==> config.mk <==
export PLATFORM = asap7
export DESIGN_NAME = con_ff_bank
export DESIGN_NICKNAME = d
export VERILOG_FILES = /design/src/rtl/con_ff_bank.sv
export SDC_FILE = /design/constraint.sdc
export NUM_CORES = 1
export LEC_CHECK = 0
export BUFFER_PORTS_ARGS = -buffer_cell BUFx4_ASAP7_75t_R
export CORE_MARGIN = 2
export CORE_UTILIZATION = 40
export CORNER = BC
export DETAILED_ROUTE_END_ITERATION = 16
export PLACE_DENSITY = 0.79
export REMOVE_ABC_BUFFERS = 1
export SKIP_LAST_GASP = 1
export SLEW_MARGIN = 30
export SYNTH_ARGS = -nofsm -noshare
export SYNTH_HDL_FRONTEND = slang
export SYNTH_SLANG_ARGS = --single-unit
==> constraint.sdc <==
# times in ps, capacitances in fF
create_clock -name clk -period 240 [get_ports clk]
set_input_delay 24 -clock clk [delete_from_list [all_inputs] [get_ports clk]]
set_output_delay 24 -clock clk [all_outputs]
set_load 2 [all_outputs]
==> src/rtl/con_ff_bank.sv <==
// Bank of branch-condition flags: evaluates a sign/zero predicate on bus_data and
// writes, ANDs, ORs or XORs it into one selected flag, with an optional input stage.
module con_ff_bank #(
  parameter int DATA_W    = 32,
  parameter int NUM_FLAGS = 4,
  parameter int IDX_W     = 2,
  parameter int PIPE      = 0
) (
  input  logic                 clk,
  input  logic                 clr,
  input  logic [DATA_W-1:0]    bus_data,
  input  logic [2:0]           cond_sel,
  input  logic [1:0]           combine,
  input  logic [IDX_W-1:0]     wr_idx,
  input  logic                 CON_in,
  input  logic [IDX_W-1:0]     rd_idx,
  output logic                 CONFF,
  output logic [NUM_FLAGS-1:0] flags,
  output logic                 con_valid
);

  function automatic logic evalCond(input logic signed [DATA_W-1:0] d,
                                    input logic [2:0] sel);
    logic isZero;
    logic isNeg;
    isZero = (d == '0);
    isNeg  = d[DATA_W-1];
    case (sel)
      3'd0:    return isZero;
      3'd1:    return !isZero;
      3'd2:    return !isNeg;
      3'd3:    return isNeg;
      3'd4:    return !isNeg && !isZero;
      3'd5:    return isNeg || isZero;
      3'd6:    return 1'b1;
      default: return 1'b0;
    endcase
  endfunction

  function automatic logic combineFlag(input logic oldVal, input logic c,
                                       input logic [1:0] mode);
    case (mode)
      2'd0:    return c;
      2'd1:    return oldVal & c;
      2'd2:    return oldVal | c;
      default: return oldVal ^ c;
    endcase
  endfunction

  logic signed [DATA_W-1:0] data_p1;
  logic [2:0]               sel_p1;
  logic [1:0]               comb_p1;
  logic [IDX_W-1:0]         idx_p1;
  logic                     vld_p1;

  // Stage p0 -> p1: optional input register; only its valid bit is reset
  generate
    if (PIPE != 0) begin : gStage
      always_ff @(posedge clk) begin
        if (clr) vld_p1 <= 1'b0;
        else     vld_p1 <= CON_in;
      end
      always_ff @(posedge clk) begin
        data_p1 <= bus_data;
        sel_p1  <= cond_sel;
        comb_p1 <= combine;
        idx_p1  <= wr_idx;
      end
    end else begin : gNoStage
      assign data_p1 = bus_data;
      assign sel_p1  = cond_sel;
      assign comb_p1 = combine;
      assign idx_p1  = wr_idx;
      assign vld_p1  = CON_in;
    end
  endgenerate

  logic                 idxOk;
  logic                 wrEn;
  logic                 condBit;
  logic [NUM_FLAGS-1:0] flagsD;

  assign idxOk   = ({1'b0, idx_p1} < (IDX_W+1)'(NUM_FLAGS));
  assign wrEn    = vld_p1 && idxOk;
  assign condBit = evalCond(data_p1, sel_p1);

  always_comb begin
    flagsD = flags;
    for (int i = 0; i < NUM_FLAGS; i++) begin
      if (wrEn && (idx_p1 == IDX_W'(i)))
        flagsD[i] = combineFlag(flags[i], condBit, comb_p1);
    end
  end

  // Stage p1 -> flag registers: evaluate, combine with the pre-edge value, write
  always_ff @(posedge clk) begin
    if (clr) begin
      flags     <= '0;
      con_valid <= 1'b0;
    end else begin
      flags     <= flagsD;
      con_valid <= wrEn;
    end
  end

  always_comb begin
    CONFF = 1'b0;
    for (int i = 0; i < NUM_FLAGS; i++) begin
      if (rd_idx == IDX_W'(i)) CONFF = flags[i];
    end
  end

endmodule

==> metrics, run 1 <==
Post-DP HPWL 258 um; setup tns final 0 ps; Area contributors post-synth DFFHQNx1 18%, OR4x1 8.9%, INVx1 8.1%; DR vias/cell 5.62; Buffers & Inverters on Critical Path 1; period utilisation layout 0.846; dpl cells ~160; ant diodes 0; H-tree levels 1; CTS tree done; routed wire length ~270 um; Area Growth Syn to Fin 74.5%; Psw 0.0332 mW; CP cell instances BUFx4, OR4x1, OR5x1, OR4x1, OAI21x1, AND3x2, OR4x2, AND4x2; CP max FO 12; worst setup margin 36.9 ps; fin crit period 203 ps; die area 72.1 sq um; Fmax achieved 4.92 GHz; worst slack, placed between 4 and 5 ps; DIE HEIGHT about 8.5 um; clock share of power 0.287; arrival time worst endpoint 220 ps; Worst-path clk slew 9 ps; GRT Total Usage 0.0484; status finished clean; DRT antenna net count 0; drt wl/cell 1.70 um; DRT iter0 DRCs 6; hold crit path type in2reg; Max-slew headroom 0.862; DRT Pass-1 Iters 4; Max Root-Sink Buffers 2; fill cell count between 100 and 150; Worst Skew 0 ps; ys async rst share 0; M3 Wirelength between 100 and 150 um; Post-CTS Hold Fix Bufs 0; max-cap violations 0; M2 Wirelength between 70 and 80 um; Sw Share 0.275; Reg power frac 0.280; Worst path most repeated cell OR4x1; num ports 50; PD cells ~8600 nW/um^2; DRC viols 0; Layout Nets 174; #FFs+latches synth 5; synthesized area per cell 0.103 sq um; Seq/Total Area, Yosys 0.181; fraction of final layout cells with drive strength greater than 1 0.558; CP required around 260 ps; core box area roughly 19 sq um; Slew @ Worst Pin around 44 ps; cell taking the most area after synthesis DFFHQNx1; worst skew pair latency around 26 ps; share of the synthesized area in the top cell type 0.181; first-pass GRT wire length 417 um; endpoints failing hold 0; Synth Cell Area 8.06 sq um; RSZ-0062 raised after global routing false; worst vdd ir 5.20 mV; chip width between 8 and 9 um; I/O Buffers slightly below 50; kind of start point of the critical path input pin; GRT overflow 0; via count slightly above 900; largest net degree at the start of global routing 13; vias in the first global route 937; Yosys cell types 22; Top delay family on crit path simple AND/OR/NAND/NOR gates; CP Capture Type flop; ys flop type DFFHQNx1; cell internal pwr a little under 0.09 mW; Crit Path Category in2reg; RePlAce Congestion roughly 0.54; Final Non-Filler Cells roughly 160; postcts setup bufs 0; slowest stage delay, CP 38 ps; M4 WL 73 um; Synthesis Warnings 1; total CTS buffers 3; Final Max Tran Viols 0; Rows 16; CTS resizes 0; clock sinks 5; endpoints failing setup 0; Logic pwr share 0.433; Root Buffer BUFx2; Slowest cell on crit path AND3x2; cells after synthesis 78; area taken by multi-input logic gates 5.73 sq um; Reg area 1.46 sq um; Leakage 9.16 nW; Initial Util 0.422
## cells in the final DEF (no fill, tap or decap), types with 3 or more instances in the layout
| master | synthesis | final |
|---|---|---|
| AND4x2 | 4 | 4 |
| AO21x1 | 3 | 3 |
| AOI21x1 | 4 | 4 |
| BUFx2 | 1 | 4 |
| BUFx4 | 0 | 49 |
| DFFHQNx1 | 5 | 5 |
| INVx1 | 15 | 15 |
| NAND2x1 | 6 | 6 |
| NOR2x1 | 5 | 5 |
| OA21x2 | 4 | 4 |
| OR3x2 | 4 | 4 |
| OR4x1 | 7 | 7 |
| OR5x1 | 4 | 4 |
## cells in the mapped netlist (2+ instances only)
master    count
OR3x2         4
AO21x1        3
OR3x1         2
OR5x1         4
AOI21x1       4
OR4x2         2
DFFHQNx1      5
INVx1        15
AND4x1        2
OR4x1         7
AND3x1        2
NAND2x1       6
OA21x2        4
AND4x2        4
AND2x2        2
OA211x2       2
NOR2x1        5
## worst register-to-register path: stages (launching register included)
cell and delay [ps]:
DFFHQNx1 48, OA21x2 21, AOI21x1 9, AND4x2 26
## worst paths after layout
kind,startpoint,endpoint,slack [ps],cells past startpoint
setup / recovery,bus_data[4],flags[3],37,8
hold / removal,CON_in,con_valid,18,2
setup reg to reg,flags[1],flags[1],128,3
hold reg to reg,flags[0],flags[0],51,2
## state kept, by name (all words and copies together), names as in the netlist
| name | count |
|---|---|
| con_valid | 1 |
| flags | 4 |
## metrics by stage
step	utilization	cell area (sq um)	power, mW	hold WS (ps)
2_1_floorplan	-	7.84	0.0551	26.9
3_3_place_gp	0.720	13.8	0.0864	46.0
3_5_place_dp	0.720	13.8	0.0870	46.1
4_1_cts	0.736	14.1	0.122	17.5
5_1_grt	0.736	14.1	0.125	16.7
6_report	0.736	14.1	0.121	17.6
## area by class of cell
class                   count  share of cell area
clock buffers               4              0.0207
inverters                  15              0.0466
multi-input cells          56               0.407
flip-flops and latches      5               0.104
well taps                  32              0.0663
repair buffers             49               0.355
## layer usage
layer	vias to the layer above	share of wire	global-route usage
M5	0	0.070	0.0196
M2	432	0.27	0.0660
M1	386	-	-
M7	-	0	0
M6	0	0	0
M4	17	0.27	0.0727
M3	70	0.39	0.0851
## power by group through the flow
stage	Clock [mW]	Combinational, mW	Sequential (mW)
2_1_floorplan	0	0.0207	0.0345
5_1_grt	0.0368	0.0543	0.0339
4_1_cts	0.0352	0.0525	0.0338
6_report	0.0347	0.0522	0.0338
3_5_place_dp	0	0.0524	0.0346
3_3_place_gp	0	0.0518	0.0346
## logic make-up after synthesis
family	after synthesis	share of synthesized area
simple gates	42	0.526
buf+inv	17	0.108
compound gates	14	0.184
flops	5	0.181
Note: power is estimated with default switching activity, not from simulation.
==> run 2, diff against run 1 <==
==> constraint.sdc (replaced) <==
# times in ps, capacitances in fF
create_clock -name clk -period 200 [get_ports clk]
set_input_delay 20 -clock clk [delete_from_list [all_inputs] [get_ports clk]]
set_output_delay 20 -clock clk [all_outputs]
set_load 2 [all_outputs]
==> metrics, run 2 (synthesis gave the netlist of run 1 again) <==
endpoints failing hold 0 (unchanged); die area 72.1 sq um (unchanged); Max Root-Sink Buffers 2 (unchanged); Layout Nets 175 (+0.57%); M2 Wirelength 74 um (+1.4%); fraction of final layout cells with drive strength greater than 1 0.562 (+0.00340); first-pass GRT wire length 410 um (-1.7%); period utilisation layout 0.982; most frequent cells in the layout 49 x BUFx4, 15 x INVx1, 7 x OR4x1, 6 x NAND2x1; Max-slew headroom 0.886 (+0.0240); Final Max Tran Viols 0 (unchanged); vias in the first global route 950 (+1.4%); Slew @ Worst Pin 36.4 ps (-7.68 ps); DRT Pass-1 Iters 2 (-2); cell internal pwr 0.106 mW (+21%); max-cap violations 0 (unchanged); num ports 50 (unchanged); endpoints failing setup 0 (unchanged); GRT overflow 0 (unchanged); Fmax achieved ~5.1 GHz; DIE HEIGHT 8.49 um (unchanged); Worst-path clk slew 9 ps (about the same); drt wl/cell 1.64 um (-3.2%); setup tns final 0 ps (unchanged); Worst Skew 0 ps (unchanged); Logic pwr share 0.439 (+0.006); GRT Total Usage 0.0463 (-0.00202); Initial Util 0.422 (unchanged); hold crit path type in2reg; Post-DP HPWL 249 um (-3.3%); M3 Wirelength 95 um (-11%); DRC viols 0 (unchanged); ant diodes 0 (unchanged); DRT antenna net count 0 (unchanged); RePlAce Congestion 0.543 (+0.39%); arrival time worst endpoint 217 ps (-2 ps); chip width 8.49 um (unchanged); Psw 0.0400 mW (+20%); Area Growth Syn to Fin 76.8%; via count 917 (+1.3%); CTS tree done; Leakage 9.32 nW (+1.7%); Largest register FFs 4 (unchanged); largest net degree at the start of global routing 13 (unchanged); CP Capture Type flop; CP required 221 ps (-36 ps); worst skew pair latency 26 ps (about the same); routed wire length 266 um (-2.6%); DRT iter0 DRCs 3 (-3); reg2reg setup slack 90 ps (-39 ps); PD cells 10300 nW/um^2 (+20%); kind of start point of the critical path input pin; final core occ 0.745 (+0.00991); most flop-heavy register flags; Largest regs flags: 4 flops, con_valid: 1 flops; Post-CTS Hold Fix Bufs 0 (unchanged); M4 WL 72 um (-1.4%); status finished clean; Rows 16 (unchanged); Reg power frac 0.277 (-0.003); most common cell after layout, fill and taps aside BUFx4; DR vias/cell 5.66 (+0.70%); post-route total power 0.146 mW (+21%); H-tree levels 1 (unchanged); RSZ-0062 raised after global routing false; I/O Buffers 49 (unchanged); Sw Share 0.273 (-0.00167); total CTS buffers 3 (unchanged); Root Buffer BUFx2; clock sinks 5 (unchanged); max layer used M5; Crit Path Category in2reg; clock share of power 0.284 (-0.003); core box area 19.1 sq um (unchanged); worst vdd ir 5.58 mV (+7.4%); fin crit period 196 ps; CP max FO 12 (unchanged)
-- run 2: changes by cell type in the layout (fill, tap and decap cells not counted) --
| cell | change |
|---|---|
| AND3x4 | +1 |
| AND3x2 | -1 |
| BUFx3 | +1 |
-- run 2: metrics by stage --
step / setup WS (ps) / cells / hold WS [ps] / cell area, sq um
5_1_grt: 0.616 / 162 / 12.3 / 14.3
3_5_place_dp: -30.7 / 158 / 42.0 / 13.9
3_3_place_gp: -28.8 / 158 / 42.0 / 13.9
2_1_floorplan: -8.31 / 76 / 22.9 / 7.84
6_report: 3.66 / 162 / 13.7 / 14.3
4_1_cts: 1.56 / 162 / 13.4 / 14.2
-- run 2: power groups by stage --
stage,clock (mW),sequential (mW),combinational [mW]
6_report,0.0416,0.0406,0.0642
5_1_grt,0.0444,0.0406,0.0668
4_1_cts,0.0422,0.0406,0.0635
3_5_place_dp,0,0.0415,0.0633
3_3_place_gp,0,0.0415,0.0627
2_1_floorplan,0,0.0414,0.0248
-- run 2: routing by layer --
| layer | track usage | vias up |
|---|---|---|
| M5 | 0.0208 | 0 |
| M7 | 0 | - |
| M4 | 0.0751 | 18 |
| M1 | - | 388 |
| M3 | 0.0785 | 72 |
| M2 | 0.0604 | 439 |
| M6 | 0 | 0 |
-- run 2: final timing paths --
path / cells past startpoint / endpoint / from
setup / recovery: 8 / flags[3] / bus_data[4]
hold reg to reg: 2 / flags[0] / flags[0]
setup reg to reg: 3 / flags[1] / flags[1]
hold / removal: 2 / con_valid / CON_in
-- run 2: area by class of cell --
| type | count | area (sq um) |
|---|---|---|
| Fill cell | 109 | 4.87 |
| Inverter | 15 | 0.656 |
| Sequential cell | 5 | 1.46 |
| Timing Repair Buffer | 50 | 5.09 |
| Clock buffer | 4 | 0.292 |
| Tap cell | 32 | 0.933 |
| Multi-Input combinational cell | 56 | 5.83 |
-- run 2: repair_timing --
action | CTS | global route
gates resized for setup | 0 | 1
endpoints found under the hold margin | 0 | 0
setup buffers | 0 | 0
endpoints found under the setup margin | 0 | 4
-- run 2: critical path: stages --
cell and delay [ps]:
BUFx4 16, OR4x1 25, OR5x1 32, OR4x1 32, AO21x1 19, AND3x4 25
OR4x2 32, AND4x2 13
==> run 3, diff against run 2 <==
--- a/config.mk
+++ b/config.mk
@@ -6,11 +6,12 @@
 export NUM_CORES = 1
 export LEC_CHECK = 0
 export BUFFER_PORTS_ARGS = -buffer_cell BUFx4_ASAP7_75t_R
-export CORE_MARGIN = 2
-export CORE_UTILIZATION = 40
+export CORE_MARGIN = 1.5
+export CORE_UTILIZATION = 42
 export CORNER = BC
+export CTS_BUF_LIST = BUFx4_ASAP7_75t_R
 export DETAILED_ROUTE_END_ITERATION = 16
-export PLACE_DENSITY = 0.79
+export PLACE_DENSITY = 0.9
 export REMOVE_ABC_BUFFERS = 1
 export SKIP_LAST_GASP = 1
 export SLEW_MARGIN = 30
==> metrics, run 3 (synthesis gave the netlist of run 1 again) <==
status finished clean; CP max FO 12 (unchanged); drt wl/cell 1.54 um (-6.4%); M3 Wirelength 89 um (-6.3%); via count 904 (-1.4%); clock sinks 5 (unchanged); dpl cells 156 (-1.3%); CP Capture Type flop; Fmax achieved 5.16 GHz (+1.3%); DRT antenna net count 0 (unchanged); vias in the first global route 943 (-0.74%); RSZ-0062 raised after global routing false; final core occ 0.813 (+0.0671); Post-DP HPWL 230 um (-7.6%); most flop-heavy register flags; setup tns final 0 ps (unchanged); hold crit path type in2reg; most frequent cells in the layout 53 x BUFx4, 15 x INVx1, 7 x OR4x1, 6 x NAND2x1; core box area 17.5 sq um (-8.5%); worst vdd ir 4.25 mV (-24%); largest net degree at the start of global routing 13 (unchanged); Worst Skew 0 ps (unchanged); CP cell instances BUFx4, OR4x1, OR5x1, OR4x1, OAI21x1, AND3x2, OR4x2, AND4x2; endpoints failing hold 0 (unchanged); GRT Total Usage 0.0597 (+0.0133); Worst-path clk slew 8 ps (about the same); num ports 50 (unchanged); PD cells 11700 nW/um^2 (+14%); total CTS buffers 3 (unchanged); worst skew pair latency 34 ps (+8 ps); Final Max Tran Viols 0 (unchanged); Buffers & Inverters on Critical Path 1 (unchanged); M2 Wirelength 82 um (+11%); CTS tree done; CTS resizes 0 (unchanged); fin crit period 194 ps (-2.57 ps); max-cap violations 0 (unchanged); DRT Pass-1 Iters 2 (unchanged); period utilisation layout 0.969 (-0.0128); area taken by multi-input logic gates 5.73 sq um (-1.7%); Largest register FFs 4 (unchanged); Rows 15 (-1); Final Non-Filler Cells 160 (-1.2%); Post-CTS Hold Fix Bufs 0 (unchanged); slowest stage delay, CP 38 ps (+6 ps); Layout Nets 175 (unchanged); RePlAce Congestion 0.551 (+1.4%); arrival time worst endpoint 218 ps (about the same); CP required 224 ps (+3 ps); fill cell count 101 (-7.3%); GRT overflow 0 (unchanged); Root Buffer BUFx4; endpoints failing setup 0 (unchanged); H-tree levels 1 (unchanged); placed cell areas 13.8 sq um (-0.42%); Slew @ Worst Pin 46.8 ps (+10.4 ps); DIE HEIGHT 7.38 um (-13%); Initial Util 0.461 (+0.0393); kind of start point of the critical path input pin; I/O Buffers 49 (unchanged); Area Growth Syn to Fin 76.3%; DRC viols 0 (unchanged); first-pass GRT wire length 395 um (-3.7%); fraction of final layout cells with drive strength greater than 1 0.562 (unchanged); ant diodes 0 (unchanged); Reg area 1.46 sq um (unchanged); Final Instance Area 14.2 sq um (-0.31%); Top delay family on crit path simple AND/OR/NAND/NOR gates; chip width 7.38 um (-13%); Max-slew headroom 0.854 (-0.0326); postcts setup bufs 0 (unchanged); Largest regs flags: 4 flops, con_valid: 1 flops; die area 54.5 sq um (-24%); Worst path most repeated cell OR4x1; Leakage 9.36 nW (+0.44%); most common cell after layout, fill and taps aside BUFx4; routed wire length 246 um (-7.5%); Max Root-Sink Buffers 2 (unchanged); Slowest cell on crit path AND3x2; DR vias/cell 5.65 (-0.19%); M4 WL 68 um (-5.6%); DRT iter0 DRCs 17 (+14); Crit Path Category in2reg
==> run 3: cell count changes in the layout (fill, tap and decap cells not counted) <==
cell | previous run | this run
BUFx4 | 49 | 53
AND3x2 | 0 | 1
BUFx2 | 4 | 0
AND3x4 | 1 | 0
==> run 3: worst reg2reg max path, stage delays in order, from the launching register on <==
cell and delay, ps:
DFFHQNx1 47, OA21x2 21, AOI21x1 9, AND4x2 26
==> run 3: per-layer routing <==
layer  part of all wire  up-vias  global-route usage
M7                    0        -                   0
M6                    0        0                   0
M5                0.020        0              0.0211
M4                 0.28        6              0.0781
M3                 0.36       72               0.101
M2                 0.33      438              0.0986
M1                    -      388                   -
==> run 3: final cells by class <==
| class | count | area share |
|---|---|---|
| multi-input combinational | 56 | 0.403 |
| timing repair buffer | 50 | 0.358 |
| sequential | 5 | 0.103 |
| tap | 30 | 0.0615 |
| inverter | 15 | 0.0462 |
| clock buffer | 4 | 0.0287 |
==> run 3: final timing paths <==
path / cells after the start / to / slack, ps / start
setup / recovery: 8 / flags[3] / 6 / bus_data[4]
hold / removal: 2 / con_valid / 6 / CON_in
setup reg to reg: 3 / flags[1] / 90 / flags[1]
hold reg to reg: 2 / flags[0] / 53 / flags[0]
==> run 3: power by group <==
| group | switching (mW) | internal, mW | total, mW |
|---|---|---|---|
| logic | 0.0234 | 0.0400 | 0.0634 |
| registers | 0.00116 | 0.0394 | 0.0406 |
| clock network | 0.0158 | 0.0472 | 0.0631 |
| total | 0.0404 | 0.127 | 0.167 |
==> run 3: stage by stage <==
| stage | power, mW | setup WS (ps) | hold WS (ps) |
|---|---|---|---|
| after global placement | 0.104 | -29.2 | 41.2 |
| final | 0.167 | 6.23 | 6.33 |
| after global routing | 0.171 | 3.38 | 5.72 |
| after CTS | 0.168 | 7.85 | 6.21 |
| after detailed placement | 0.105 | -31.4 | 41.5 |
| after floorplan | 0.0662 | -8.31 | 22.9 |
